$ cat src/rtl/apb_pkg.sv
// Shared APB definitions: bridge FSM states, slot geometry and UART register map.
package apb_pkg;

    localparam int unsigned APB_SLOT_BYTES = 4096;
    localparam int unsigned APB_ADDR_W     = 32;
    localparam int unsigned APB_DATA_W     = 32;
    localparam int unsigned APB_PADDR_W    = 12;
    localparam int unsigned APB_SLOT_W     = 4;

    localparam logic [APB_PADDR_W-1:0] UART_DIV   = 12'h000;
    localparam logic [APB_PADDR_W-1:0] UART_FRAME = 12'h004;
    localparam logic [APB_PADDR_W-1:0] UART_TX    = 12'h008;
    localparam logic [APB_PADDR_W-1:0] UART_RX    = 12'h00C;

    typedef enum logic [1:0] {
        IDLE,
        SETUP,
        ACCESS,
        RESP
    } apb_state_e;

endpackage

$ cat src/rtl/apb_slot_decode.sv
// Combinational byte address -> peripheral slot decode; one 4 KB window per slot above APB_BASE.
module apb_slot_decode
    import apb_pkg::*;
#(
    parameter logic [31:0] APB_BASE   = 32'h1000_0000,
    parameter int unsigned NUM_SLAVES = 4
) (
    input  logic [APB_ADDR_W-1:0] addr,
    output logic                  hit_c,
    output logic [APB_SLOT_W-1:0] slot_c
);

    logic [APB_ADDR_W-1:0] off;
    logic                  unused_c;

    // Offset wraps mod 2^32, so addresses below the base are excluded explicitly.
    assign off      = addr - APB_BASE;
    assign hit_c    = (addr >= APB_BASE) && (off[31:12] < 20'(NUM_SLAVES));
    assign slot_c   = off[15:12];
    assign unused_c = ^off[11:0];

endmodule

$ cat src/rtl/core_apb3_bridge.sv
// Core load/store request bus to APB3 master bridge: one APB access per request,
// with slot decode, timeout and a held response.
module core_apb3_bridge
    import apb_pkg::*;
#(
    parameter logic [31:0] APB_BASE   = 32'h1000_0000,
    parameter int unsigned NUM_SLAVES = 4,
    parameter int unsigned TIMEOUT    = 255
) (
    input  logic                         pclk,
    input  logic                         presetn,
    input  logic                         req_valid,
    output logic                         req_ready,
    input  logic [APB_ADDR_W-1:0]        req_addr,
    input  logic                         req_we,
    input  logic [APB_DATA_W-1:0]        req_wdata,
    output logic                         rsp_valid,
    input  logic                         rsp_ready,
    output logic [APB_DATA_W-1:0]        rsp_rdata,
    output logic                         rsp_err,
    output logic [NUM_SLAVES-1:0]        psel,
    output logic                         penable,
    output logic                         pwrite,
    output logic [APB_PADDR_W-1:0]       paddr,
    output logic [APB_DATA_W-1:0]        pwdata,
    input  logic [32*NUM_SLAVES-1:0]     prdata_v,
    input  logic [NUM_SLAVES-1:0]        pready_v,
    input  logic [NUM_SLAVES-1:0]        pslverr_v
);

    localparam int unsigned CNT_W = (TIMEOUT > 0) ? $clog2(TIMEOUT + 1) : 1;

    apb_state_e            state;
    logic [APB_SLOT_W-1:0] slot_q;
    logic [CNT_W-1:0]      cnt_q;

    logic                  dec_hit_c;
    logic [APB_SLOT_W-1:0] dec_slot_c;
    logic [NUM_SLAVES-1:0] dec_onehot_c;
    logic                  sel_ready_c;
    logic                  sel_err_c;
    logic [APB_DATA_W-1:0] sel_rdata_c;
    logic                  timeout_c;

    apb_slot_decode #(
        .APB_BASE   (APB_BASE),
        .NUM_SLAVES (NUM_SLAVES)
    ) u_decode (
        .addr   (req_addr),
        .hit_c  (dec_hit_c),
        .slot_c (dec_slot_c)
    );

    // Return-path mux keyed by the latched slot; one-hot select for the incoming request.
    always_comb begin
        sel_ready_c  = 1'b0;
        sel_err_c    = 1'b0;
        sel_rdata_c  = '0;
        dec_onehot_c = '0;
        for (int unsigned n = 0; n < NUM_SLAVES; n++) begin
            if (slot_q == APB_SLOT_W'(n)) begin
                sel_ready_c = pready_v[n];
                sel_err_c   = pslverr_v[n];
                sel_rdata_c = prdata_v[32*n +: 32];
            end
            dec_onehot_c[n] = (dec_slot_c == APB_SLOT_W'(n));
        end
    end

    assign timeout_c = (TIMEOUT != 0) && (cnt_q == CNT_W'(TIMEOUT - 1));

    always_ff @(posedge pclk) begin
        if (!presetn) begin
            state     <= IDLE;
            req_ready <= 1'b1;
            slot_q    <= '0;
            cnt_q     <= '0;
            psel      <= '0;
            penable   <= 1'b0;
            pwrite    <= 1'b0;
            paddr     <= '0;
            pwdata    <= '0;
            rsp_valid <= 1'b0;
            rsp_rdata <= '0;
            rsp_err   <= 1'b0;
        end else begin
            case (state)
                IDLE: begin
                    if (req_valid) begin
                        req_ready <= 1'b0;
                        if (dec_hit_c) begin
                            state  <= SETUP;
                            slot_q <= dec_slot_c;
                            psel   <= dec_onehot_c;
                            pwrite <= req_we;
                            paddr  <= {req_addr[11:2], 2'b00};
                            pwdata <= req_wdata;
                        end else begin
                            state     <= RESP;
                            rsp_valid <= 1'b1;
                            rsp_rdata <= '0;
                            rsp_err   <= 1'b1;
                        end
                    end
                end
                SETUP: begin
                    state   <= ACCESS;
                    penable <= 1'b1;
                    cnt_q   <= '0;
                end
                ACCESS: begin
                    if (sel_ready_c || timeout_c) begin
                        state     <= RESP;
                        psel      <= '0;
                        penable   <= 1'b0;
                        rsp_valid <= 1'b1;
                    end
                    if (sel_ready_c) begin
                        rsp_rdata <= (pwrite || sel_err_c) ? '0 : sel_rdata_c;
                        rsp_err   <= sel_err_c;
                    end else if (timeout_c) begin
                        rsp_rdata <= '0;
                        rsp_err   <= 1'b1;
                    end else if (cnt_q != '1) begin
                        cnt_q <= cnt_q + CNT_W'(1);
                    end
                end
                RESP: begin
                    if (rsp_ready) begin
                        state     <= IDLE;
                        req_ready <= 1'b1;
                        rsp_valid <= 1'b0;
                    end
                end
                default: begin
                    state     <= IDLE;
                    req_ready <= 1'b1;
                end
            endcase
        end
    end

endmodule

$ cat config.mk
export PLATFORM = ihp-sg13g2
export DESIGN_NAME = core_apb3_bridge
export DESIGN_NICKNAME = d
export VERILOG_FILES = /design/src/rtl/apb_pkg.sv /design/src/rtl/apb_slot_decode.sv /design/src/rtl/core_apb3_bridge.sv
export SDC_FILE = /design/constraint.sdc
export NUM_CORES = 1
export LEC_CHECK = 0
export ABC_AREA = 1
export BUFFER_PORTS_ARGS = -buffer_cell sg13g2_buf_2
export CORE_MARGIN = 24
export CORE_UTILIZATION = 56
export DETAILED_ROUTE_END_ITERATION = 7
export GPL_TIMING_DRIVEN = 0
export PLACE_DENSITY_LB_ADDON = 0.05
export SLEW_MARGIN = 30
export SYNTH_ARGS = -nofsm -noshare
export SYNTH_HDL_FRONTEND = slang
export SYNTH_SLANG_ARGS = --single-unit
$ cat constraint.sdc
create_clock -name pclk -period 1.8 [get_ports pclk]
set_input_delay 0.09 -clock pclk [delete_from_list [all_inputs] [get_ports pclk]]
set_output_delay 0.09 -clock pclk [all_outputs]
set_load 0.05 [all_outputs]
### Word level (Yosys, flattened, before mapping)

Index checks and enable logic that the tools add are counted.
Widths: inputs -> output; s select.

| cells by class | value |
|---|---|
| add/sub/neg operators | 2 |
| magnitude comparators | 2 |
| muxes and demuxes | 44 |
| reductions and logical operators | 18 |
| divide/modulo/power cells | 0 |
| shift operators | 0 |
| $mul | 0 |
| bitwise logic cells | 0 |
| eq/ne operators | 20 |

Operator list:

| operator | number |
|---|---|
| $mux 32 | 9 |
| $pmux 32 s2 | 1 |
| $ge 32x29->1 const B | 1 |
| $sub 32x29->32 const B | 1 |
| $mux 8 | 3 |
| $lt 20x3->1 const B | 1 |
| $mux 1 | 17 |
| $eq 4x2->1 const B | 4 |
| $ne 2x2->1 const B | 8 |
| $pmux 8 s2 | 1 |
| $mux 4 | 3 |
| $reduce_and 4->1 | 3 |
| $reduce_and 3->1 | 3 |
| $add 8x1->8 const B | 1 |
| $eq 4x1->1 const B | 2 |
| $eq 8x8->1 const B | 1 |
| $logic_not 4->1 | 2 |
| $mux 2 | 4 |
| $ne 8x8->1 const B | 1 |
| $pmux 2 s4 | 1 |
| $pmux 4 s2 | 1 |
| $pmux 1 s2 | 3 |
| $reduce_bool 2->1 | 3 |
| $reduce_and 5->1 | 1 |
| 9 further kinds | 11 |

| storage, ports and cells | value |
|---|---|
| input port bits | 205 |
| bits in writable memories | 0 |
| bits in latches | 0 |
| output and inout bits | 85 |
| memories | 0 |
| logic and storage cells | 98 |
| memory bits (read-only) | 0 |
| flip-flop bits (word level) | 97 |

### Depth between registers and ports, before layout

Gate-level depths: netlist of run 1.

| logic depth | value |
|---|---|
| depth in word-level cells | 9 |
| mapped depth | 12 |

### Modules after synthesis

Synthesis of run 1 repeated with hierarchy kept, for this count alone.

| second synthesis, totals | value |
|---|---|
| cell total of the unflattened synthesis | 673 |
| area total of the unflattened synthesis | 10135.8 µm² |

By module, submodules not included:

| module | cells an instance | seq. area each (µm²) | area each (µm²) | times used |
|---|---|---|---|---|
| core_apb3_bridge | 651 | 4751.9 | 9934.4 | 1 |
| apb_slot_decode | 22 | 0.0 | 201.4 | 1 |

### Least setup slack after synthesis of run 1

No wires, ideal clock.

| timing | value |
|---|---|
| kind | register to register |
| start point | register slot_q[2] |
| end point | register rsp_rdata[10] |
| arrival | 1.004 ns |
| slack | 0.677 ns |
| stages on the path, launching flop included | 13 |
| data required time | 1.681 ns |
| path buffers | 3 |
| path through | dfrbpq_1 > nor2_2 > buf_8 > nand4_1 > nand2_1 > nor2_2 > nand2_2 > nand3_1 > buf_8 > buf_16 > nand2_2 > nand2_2 > nor2b_2 |

| on the way | value |
|---|---|
| cells in the longest elaborated chain, start to end | 9 |

RTL lines:

| item | RTL line | text |
|---|---|---|
| from (decl) | core_apb3_bridge.sv:34 | `logic [APB_SLOT_W-1:0] slot_q;` |
| from (signal assigned) | core_apb3_bridge.sv:93 | `slot_q <= dec_slot_c;` |
| $logic_not 4->1 | core_apb3_bridge.sv:61 | `if (slot_q == APB_SLOT_W'(n)) begin` |
| $mux 1 (4 in series) | core_apb3_bridge.sv:61 |  |
| $logic_or 1x1->1 | core_apb3_bridge.sv:119 | `rsp_rdata <= (pwrite \|\| sel_err_c) ? '0 : sel_rdata_c;` |
| $mux 32 | core_apb3_bridge.sv:119 |  |
| $mux 32 | core_apb3_bridge.sv:118 | `if (sel_ready_c) begin` |
| $pmux 32 s2 | core_apb3_bridge.sv:87 | `case (state)` |
| to (signal assigned) | core_apb3_bridge.sv:119 |  |
| to (decl) | core_apb3_bridge.sv:19 | `output logic [APB_DATA_W-1:0] rsp_rdata,` |

Several ways; a longest one is shown, not always the timed one.
A chain may end at the register's enable or synchronous reset.

### Final worst setup path of run 1

| timing | value |
|---|---|
| start point | register slot_q[0] |
| end point | register rsp_rdata[14] |

Same word-level chain as after synthesis.

==> key figures, run 1 <==
Outcome
  – Status: complete, but fails checks
  – Failing checks: fanout limit

Critical path
  – Crit. End Element: register
  – CP Launch Type: register
  – Register-to-register setup slack: 80 ps
  – CP delay by family, top: buffers and inverters
  – Slowest CP cell: buf_1
  – Slowest Stage Delay on Critical Path: 270 ps
  – CP arrival: 1900 ps
  – Critical path data required time: 1970 ps
  – Cells along the critical path: buf_8 -> buf_2 -> buf_1 -> buf_2 -> buf_1 -> nand4_1 -> nand2_1 -> nor2_1 -> nor2_1 -> nand3_1 -> nand2_1 -> nor2b_2
  – WP buf/inv: 5
  – Crit Path Class: register to register
  – Critical path peak fanout: 8

Timing
  – Final min period: 1720 ps
  – Worst-margin pin slew: 294 ps
  – Final Max Slew Viols: 0
  – Final hold vios: 0
  – Worst slew margin: 88.3%
  – Final setup violation count: 0
  – RSZ-0062 raised after global routing: false
  – Max-fanout violation count: 1
  – Final Cycle Share: 95.8%
  – WHS: 10.0 ps
  – Final setup skew: 8.90 ps
  – Achievable Freq: 0.580 GHz

Logic synthesis
  – Synth warnings: 1
  – Top_reg_cell synth: dfrbpq_1
  – Synth Instances: 929
  – Syn avg cell area: 13.3 um^2
  – Yosys reg bits: 97
  – Most frequent cells after synthesis: 145 x nand4_1, 130 x nand2_1, 97 x dfrbpq_1, 97 x inv_1, 93 x nor2_1
  – Post-synthesis sequential area ratio: 38.3%
  – Synth top area cells: dfrbpq_1 38%, nand4_1 13%, nand2_1 7.6%
  – Synth cell types: 27
  – Synth Cell Area: 12400 um^2
  – Area leader, netlist: dfrbpq_1
  – Most common cell in the netlist: nand4_1
  – Top cell type's share of synthesized area: 38.3%

Final layout
  – Syn-to-layout area delta: 43.8%
  – Post-layout net count: 1656
  – Share of layout cells above drive strength 1: 33.5%
  – Diodes inserted: 0
  – Filler Cells Inserted: 884
  – Final instance area: 17800 um^2

GRT
  – Vias in the first global route: 8619
  – GRT overflow: 0
  – First-pass GRT wire length: 66.1 mm
  – GRT Overall Usage: 15.4%
  – Initial antenna violation count: 0
  – Largest net degree at the start of global routing: 17

Clock tree
  – Clock tree buffer depth: 2
  – CTS sink cnt: 97
  – Clock Pin Slew Worst Setup and Hold Paths: 30 ps
  – Cts bufs inserted: 17
  – Clock root cell: buf_8
  – H-tree Lvls: 4
  – CTS tree: done
  – Clock Latency Late Sink: 310 ps

Power and ir drop
  – PwrDens: 372 nW/um^2
  – Tot Pwr: 0.00663 W
  – Peak VDD IR: 22.6 mV
  – Static Leak: 365 nW

Routing
  – WL per Instance: 31.2 um
  – Pre-antenna DRT Iters: 5
  – Initial drt markers: 854
  – Final ANT Viol Nets: 0
  – WL final: 45.7 mm
  – DRC Markers: 0
  – Vias: 8919
  – Vias/cell: 6.09

Placement
  – Gpl congestion: 0.592
  – Final HPWL DP: 33.1 mm
  – Port bufs: 284
  – Dpl cell area: 16300 um^2

Floorplan
  – Initial Utilization: 58.0%
  – Core area: 21400 um^2
  – Tapcells: 0
  – Std cell rows: 38
  – I/O pins: 290
  – Die height: 197 um
  – Die X-Extent: 197 um
  – Die area: 38700 um^2

Job
  – Maxcap violations: 0

Worst hold path
  – Worst Hold Class: input port to register
## cells in the final DEF (no fill, tap or decap)
cell	n
tielo	2
nand4_1	145
buf_4	11
dlygate4sd3_1	42
a21oi_1	59
nand3b_1	2
buf_16	19
nand2b_1	1
tiehi	97
nand2_1	130
inv_4	3
buf_1	80
buf_8	16
and2_1	1
nor2b_1	13
nor2_1	93
inv_1	112
nor2b_2	31
or2_1	1
nor2_2	5
and3_1	3
nor3_1	4
dfrbpq_1	97
o21ai_1	51
buf_2	341
nor4_1	1
nand2_2	64
nand3_1	40
## metrics by stage
step                      TNS, ps  instances  setup slack (ps)  utilization, %
final                           0       1464              75.1            83.4
after global routing            0       1464              4.20            83.4
after CTS                       0       1463              23.9            83.2
after detailed placement    -1510       1389              -102            76.1
after global placement          0       1310               510            73.4
after floorplan                 0       1026               677               -
## worst min-delay path: stages
cell and delay [ps]:
buf_2 60, o21ai_1 90, a21oi_1 40
## path summary, 6_finish.rpt
| path | from | end | depth (start not counted) |
|---|---|---|---|
| setup reg to reg | slot_q[0]$_SDFFE_PN0P_ | rsp_rdata[14]$_SDFFE_PN0P_ | 12 |
| hold reg to reg | pwdata[8]$_SDFFE_PN0P_ | pwdata[8]$_SDFFE_PN0P_ | 2 |
| setup / recovery | slot_q[0]$_SDFFE_PN0P_ | rsp_rdata[14]$_SDFFE_PN0P_ | 12 |
| hold / removal | req_wdata[29] | pwdata[29]$_SDFFE_PN0P_ | 3 |
## final cells by class
| type | instances | area, um^2 | area share, % |
|---|---|---|---|
| Buffer | 86 | 1120 | 6.26 |
| Clock buffer | 17 | 749 | 4.20 |
| Clock inverter | 15 | 81.6 | 0.458 |
| Inverter | 100 | 561 | 3.14 |
| Multi-Input combinational cell | 644 | 5960 | 33.4 |
| Sequential cell | 97 | 4750 | 26.7 |
| Tie cell | 99 | 719 | 4.03 |
| Timing Repair Buffer | 406 | 3890 | 21.8 |
## state kept, by name (all words and copies together) (netlist names)
name and cells:
req_ready 1, rsp_err 1, cnt_q 8, penable 1, rsp_valid 1, slot_q 4, pwrite 1, paddr 10
state 2, psel 4, pwdata 32, rsp_rdata 32
## power breakdown
group	switching [W]	internal (W)
Sequential	0.0000467	0.00309
Clock	0.000756	0.00136
Combinational	0.000754	0.000627
Total	0.00156	0.00508
## layer usage
layer | global-route usage, % | vias up | wire length, um
Metal1 | - | 4131 | -
Metal2 | 39.4 | 4069 | 22100
Metal3 | 21.6 | 701 | 17800
Metal4 | 2.95 | 18 | 5610
Metal5 | 0 | - | 125
## cells by family after synthesis
group	synth area share (%)
compound gates	8.05
buf+inv	13.5
simple gates	40.0
other cells	0.117
flops	38.3
## repair_timing
item,4_1_cts,5_1_grt
endpoints found under the setup margin,27,35
hold buffers,42,0
pin swaps,1,1
setup buffers,0,1
endpoints found under the hold margin,42,0
gates resized for setup,4,18
Note: power is estimated with default switching activity, not from simulation.
==> run 2: changes to the inputs <==
CORE_UTILIZATION = 52   (was 56)
clock period = 1.7 ns   (was 1.8 ns; I/O delays follow)
==> key figures, run 2 (synthesis gave the netlist of run 1 again) <==
Outcome
  – Status: complete, but fails checks
  – Failing checks: fanout limit

Routing
  – Vias: 8442
  – Final ANT Viol Nets: 0
  – Vias/cell: 5.75
  – DRC Markers: 0
  – Initial drt markers: 782
  – WL Metal2: 22.1 mm
  – Pre-antenna DRT Iters: 4
  – Metal4 wire length: 3.55 mm
  – WL final: 42.5 mm
  – WL per Instance: 29.0 um
  – Metal3 wire len: 16.8 mm

Clock tree
  – Clock root cell: buf_8
  – CTS tree: done
  – Cts bufs inserted: 17
  – Clock Pin Slew Worst Setup and Hold Paths: 30 ps
  – Clock tree buffer depth: 2
  – H-tree Lvls: 4
  – CTS sink cnt: 97
  – Clock Latency Late Sink: 310 ps

GRT
  – Largest net degree at the start of global routing: 17
  – GRT overflow: 0
  – Initial antenna violation count: 0
  – First-pass GRT wire length: 61.3 mm
  – GRT Overall Usage: 13.4%
  – Vias in the first global route: 8184

Timing
  – Final setup violation count: 0
  – Worst-margin pin slew: 266 ps
  – Final Cycle Share: 96.4%
  – Achievable Freq: 0.610 GHz
  – Worst slew margin: 89.4%
  – Final setup skew: 16.4 ps
  – Final hold vios: 0
  – Max-fanout violation count: 1
  – Final Max Slew Viols: 0
  – RSZ-0062 raised after global routing: false
  – Final min period: 1640 ps
  – Setup_tns: 0 ps

Power and ir drop
  – P_sw: 0.00156 W
  – Seq pwr share: 47.9%
  – Comb pwr share: 20.8%
  – Share of power burned in the clock network: 31.3%
  – Peak VDD IR: 21.7 mV
  – Static Leak: 469 nW
  – PwrDens: 387 nW/um^2
  – Int Pwr: 0.00538 W
  – Sw frac: 22.5%

Floorplan
  – Core area: 23300 um^2
  – I/O pins: 290
  – Tapcells: 0
  – Die X-Extent: 202 um
  – Die area: 41000 um^2
  – Std cell rows: 40
  – Initial Utilization: 53.2%
  – Die height: 202 um

Critical path
  – CP Launch Type: register
  – Slowest Stage Delay on Critical Path: 210 ps
  – Crit. End Element: register
  – Crit Path Class: register to register
  – CP arrival: 1830 ps
  – Critical path peak fanout: 8
  – Slowest CP cell: buf_1
  – Critical path data required time: 1890 ps
  – Cells along the critical path: buf_4 -> buf_4 -> buf_1 -> buf_2 -> buf_1 -> nand4_1 -> nand2_1 -> nor2_1 -> nor2_1 -> nand3_1 -> nand2_1 -> nor2b_2

Job
  – Maxcap violations: 0

Final layout
  – Most frequent cells in the layout: 342 x buf_2, 145 x nand4_1, 130 x nand2_1
  – Syn-to-layout area delta: 44.7%
  – Post-layout net count: 1659
  – Layout Cells excl Fill: 1467
  – Share of layout cells above drive strength 1: 33.9%
  – Filler Cells Inserted: 1100
  – Most common cell after layout, fill and taps aside: buf_2
  – Diodes inserted: 0
  – Largest regs: pwdata (32), rsp_rdata (32), paddr (10)

Placement
  – Gpl congestion: 0.565
  – Port bufs: 284
  – Final HPWL DP: 33.6 mm
  – Post-Place Cells: 1389

Worst hold path
  – Worst Hold Class: input port to register
-- run 2: changes by cell type in the layout (fill, tap and decap cells not counted), sizes merged --
cell / previous run / this run
buf: 467 / 468
dlygate4sd3: 42 / 44
-- run 2: worst paths after layout --
path	startpoint	to	slack (ps)	cells after the start
max reg2reg	slot_q[1]$_SDFFE_PN0P_	rsp_rdata[20]$_SDFFE_PN0P_	60	12
min reg2reg	pwdata[12]$_SDFFE_PN0P_	pwdata[12]$_SDFFE_PN0P_	290	2
max	slot_q[1]$_SDFFE_PN0P_	rsp_rdata[20]$_SDFFE_PN0P_	60	12
min	req_addr[13]	slot_q[1]$_SDFFE_PN0P_	40	3
-- run 2: metal layers --
metal	vias up	GRT usage, %	part of all wire, %
Metal5	-	0	0.10
Metal1	4137	-	-
Metal3	496	19.0	40
Metal2	3803	35.7	52
Metal4	6	0.904	8.4
-- run 2: cell type report --
cell class	instances	area, um^2	area share (%)
tie cells	99	719	4.00
inverters	100	562	3.13
clock inverters	15	81.6	0.455
flip-flops and latches	97	4750	26.5
repair buffers	409	3990	22.2
plain buffers	86	1130	6.30
clock buffers	17	749	4.18
multi-input cells	644	5960	33.2
-- run 2: through the flow --
stage	instance area, um^2	hold WS (ps)	power (W)	worst slack, ps	util (%)
global placement	15700	254	0.00465	393	67.3
CTS	17800	5.87	0.00694	3.65	76.5
finish	17900	42.8	0.00694	61.3	77.0
floorplan	13100	189	0.00427	577	-
global route	17900	42.3	0.00718	10.0	77.0
detailed placement	16300	254	0.00470	-204	69.8
-- run 2: critical path, delay by kind of cell, from the launching register on --
kind | cells | cell delay (ps)
and+or+nand+nor | 7 | 630
buffers and inverters | 5 | 730
DFF | 1 | 170
-- run 2: power by group through the flow --
stage                     Clock, W  Sequential, W  Combinational, W
final                      0.00217        0.00332           0.00144
after global routing       0.00230        0.00333           0.00155
after CTS                  0.00220        0.00332           0.00142
after detailed placement         0        0.00335           0.00134
after global placement           0        0.00335           0.00131
after floorplan                  0        0.00356          0.000704
-- run 2: repair_timing --
item                                    CTS  global route
hold buffers                             43             1
endpoints found under the setup margin   30            30
setup buffers                             0             2
gates resized for setup                   9            27
pin swaps                                 1             5
endpoints found under the hold margin    43             2
==> run 3: changes to the inputs <==
ABC_AREA = default   (was 1)
CORE_UTILIZATION = 53   (was 52)
HOLD_SLACK_MARGIN = 0.15   (was default)
clock period = 2.1 ns   (was 1.7 ns; I/O delays follow)
==> key figures, run 3 <==
Critical path
  – Slowest CP cell: dlygate4sd3_1
  – Critical path peak fanout: 8
  – Cells along the critical path: buf_2 -> buf_1 -> inv_1 -> nand2_1 -> nor4_1 -> buf_2 -> buf_2 -> buf_1 -> nand4_1 -> dlygate4sd3_1 -> o21ai_1
  – Register-to-register setup slack: 150 ps
  – Most used cell, CP: buf_2
  – CP arrival: 2120 ps
  – Slowest Stage Delay on Critical Path: 420 ps
  – Critical path data required time: 2270 ps
  – Crit Path Class: register to register
  – CP Launch Type: register
  – Crit. End Element: register

Routing
  – DRC Markers: 0
  – WL per Instance: 33.3 um
  – WL final: 41.3 mm
  – Final ANT Viol Nets: 0
  – Initial drt markers: 752
  – Pre-antenna DRT Iters: 5
  – Vias/cell: 6.25
  – Vias: 7755

Floorplan
  – I/O pins: 290
  – Std cell rows: 36
  – Tapcells: 0
  – Die X-Extent: 189 um
  – Die area: 35900 um^2
  – Die height: 189 um
  – Initial Utilization: 55.2%
  – Core area: 19200 um^2

Placement
  – Final HPWL DP: 30.5 mm
  – Dpl cell area: 14300 um^2
  – Gpl congestion: 0.616
  – Port bufs: 284

GRT
  – Vias in the first global route: 7649
  – GRT overflow: 0
  – Initial antenna violation count: 0
  – Largest net degree at the start of global routing: 17
  – GRT Overall Usage: 15.0%
  – First-pass GRT wire length: 59.4 mm

Power and ir drop
  – Static Leak: 329 nW
  – PwrDens: 298 nW/um^2
  – Peak VDD IR: 8.86 mV
  – Tot Pwr: 0.00485 W

Clock tree
  – Clock root cell: buf_8
  – Clock Latency Late Sink: 300 ps
  – CTS sink cnt: 97
  – Clock tree buffer depth: 2
  – H-tree Lvls: 4
  – Cts bufs inserted: 17
  – CTS tree: done
  – Clock Pin Slew Worst Setup and Hold Paths: 30 ps

Final layout
  – Syn-to-layout area delta: 53.5%
  – Post-layout net count: 1432
  – Largest regs: pwdata (32), rsp_rdata (32), paddr (10)
  – Share of layout cells above drive strength 1: 27.9%
  – Diodes inserted: 0
  – Most frequent cells in the layout: 302 x buf_2, 120 x nand2_1, 112 x nand4_1
  – Most common cell after layout, fill and taps aside: buf_2
  – Final instance area: 16300 um^2

Timing
  – RSZ-0062 raised after global routing: false
  – Max-fanout violation count: 1
  – Final Cycle Share: 93.1%
  – Worst-margin pin slew: 364 ps
  – Final setup skew: 11.6 ps
  – Final min period: 1950 ps
  – Final setup violation count: 0
  – Final Max Slew Viols: 0
  – Worst slew margin: 85.5%
  – Achievable Freq: 0.512 GHz
  – Setup_tns: 0 ps
  – Final hold vios: 0

Worst hold path
  – Worst Hold Class: input port to register

Logic synthesis
  – Synth cell types: 34
  – Top cell type's share of synthesized area: 44.8%
  – Most common cell in the netlist: nand2_1
  – Top_reg_cell synth: dfrbpq_1
  – Yosys reg bits: 97
  – Syn avg cell area: 15.2 um^2
  – Most frequent cells after synthesis: 120 x nand2_1, 112 x nand4_1, 97 x dfrbpq_1, 62 x nand3_1, 57 x a21oi_1
  – Synth Cell Area: 10600 um^2
  – Post-synthesis sequential area ratio: 44.8%
  – Synth top area cells: dfrbpq_1 45%, nand4_1 12%, nand2_1 8.2%
  – Synth warnings: 1
  – Synth Instances: 698
  – Area leader, netlist: dfrbpq_1

Outcome
  – Status: complete, but fails checks
  – Failing checks: fanout limit

Job
  – Maxcap violations: 0
## run 3: path summary, 6_finish.rpt
check                                                 from                          to  cells after the start
worst max-delay path                 state[1]$_SDFFE_PN0P_        psel[3]$_SDFFE_PN0P_                     11
worst min-delay path                         prdata_v[122]  rsp_rdata[26]$_SDFFE_PN0P_                      5
worst max register to register       state[1]$_SDFFE_PN0P_        psel[3]$_SDFFE_PN0P_                     11
worst min register to register  rsp_rdata[10]$_SDFFE_PN0P_  rsp_rdata[10]$_SDFFE_PN0P_                      2
## run 3: routing by layer
layer | track usage [%] | wire length, um
Metal5 | 0 | 176
Metal4 | 2.13 | 4400
Metal3 | 21.8 | 16600
Metal2 | 38.2 | 20100
## run 3: critical path, delay by kind of cell, from the launching register on
kind                   cells  cell delay, ps
buffers and inverters      7            1220
AO/OA/AOI/OAI              1              40
flip-flops                 1             170
AND/OR/NAND/NOR            3             370
## run 3: layout make-up
| cell class | instances | area, um^2 |
|---|---|---|
| Timing Repair Buffer | 413 | 4130 |
| Multi-Input combinational cell | 513 | 4890 |
| Tie cell | 99 | 719 |
| Clock inverter | 15 | 81.6 |
| Inverter | 10 | 54.4 |
| Fill cell | 697 | 2940 |
| Buffer | 76 | 891 |
| Sequential cell | 97 | 4750 |
| Clock buffer | 17 | 749 |
## run 3: kinds of logic after synthesis
| logic type | synth area share (%) |
|---|---|
| AOI/OAI and AO/OA | 9.33 |
| buffers and inverters | 8.92 |
| DFF | 44.8 |
| muxes | 2.24 |
| other | 0.137 |
| and+or+nand+nor | 34.5 |
## run 3: what timing repair did
item                       CTS  global route
gates resized for setup      0             2
hold endpoints to repair    65             0
hold buffers                68             0
setup buffers                0             0
setup endpoints to repair    0             2
## run 3: report_power, final
part,switching [W],total [W],internal [W]
combinational,0.000264,0.000529,0.000264
sequential,0.00000922,0.00254,0.00253
clock,0.000615,0.00178,0.00116
## run 3: through the flow
stage                     hold slack, ps  std cells  utilization [%]  setup WS (ps)
after global routing                 169       1240             84.7           25.1
after detailed placement             278       1140             74.6            288
after global placement               277       1079             72.3            687
after floorplan                      204        795                -            866
final                                177       1240             84.7            145
after CTS                            150       1240             84.7            145
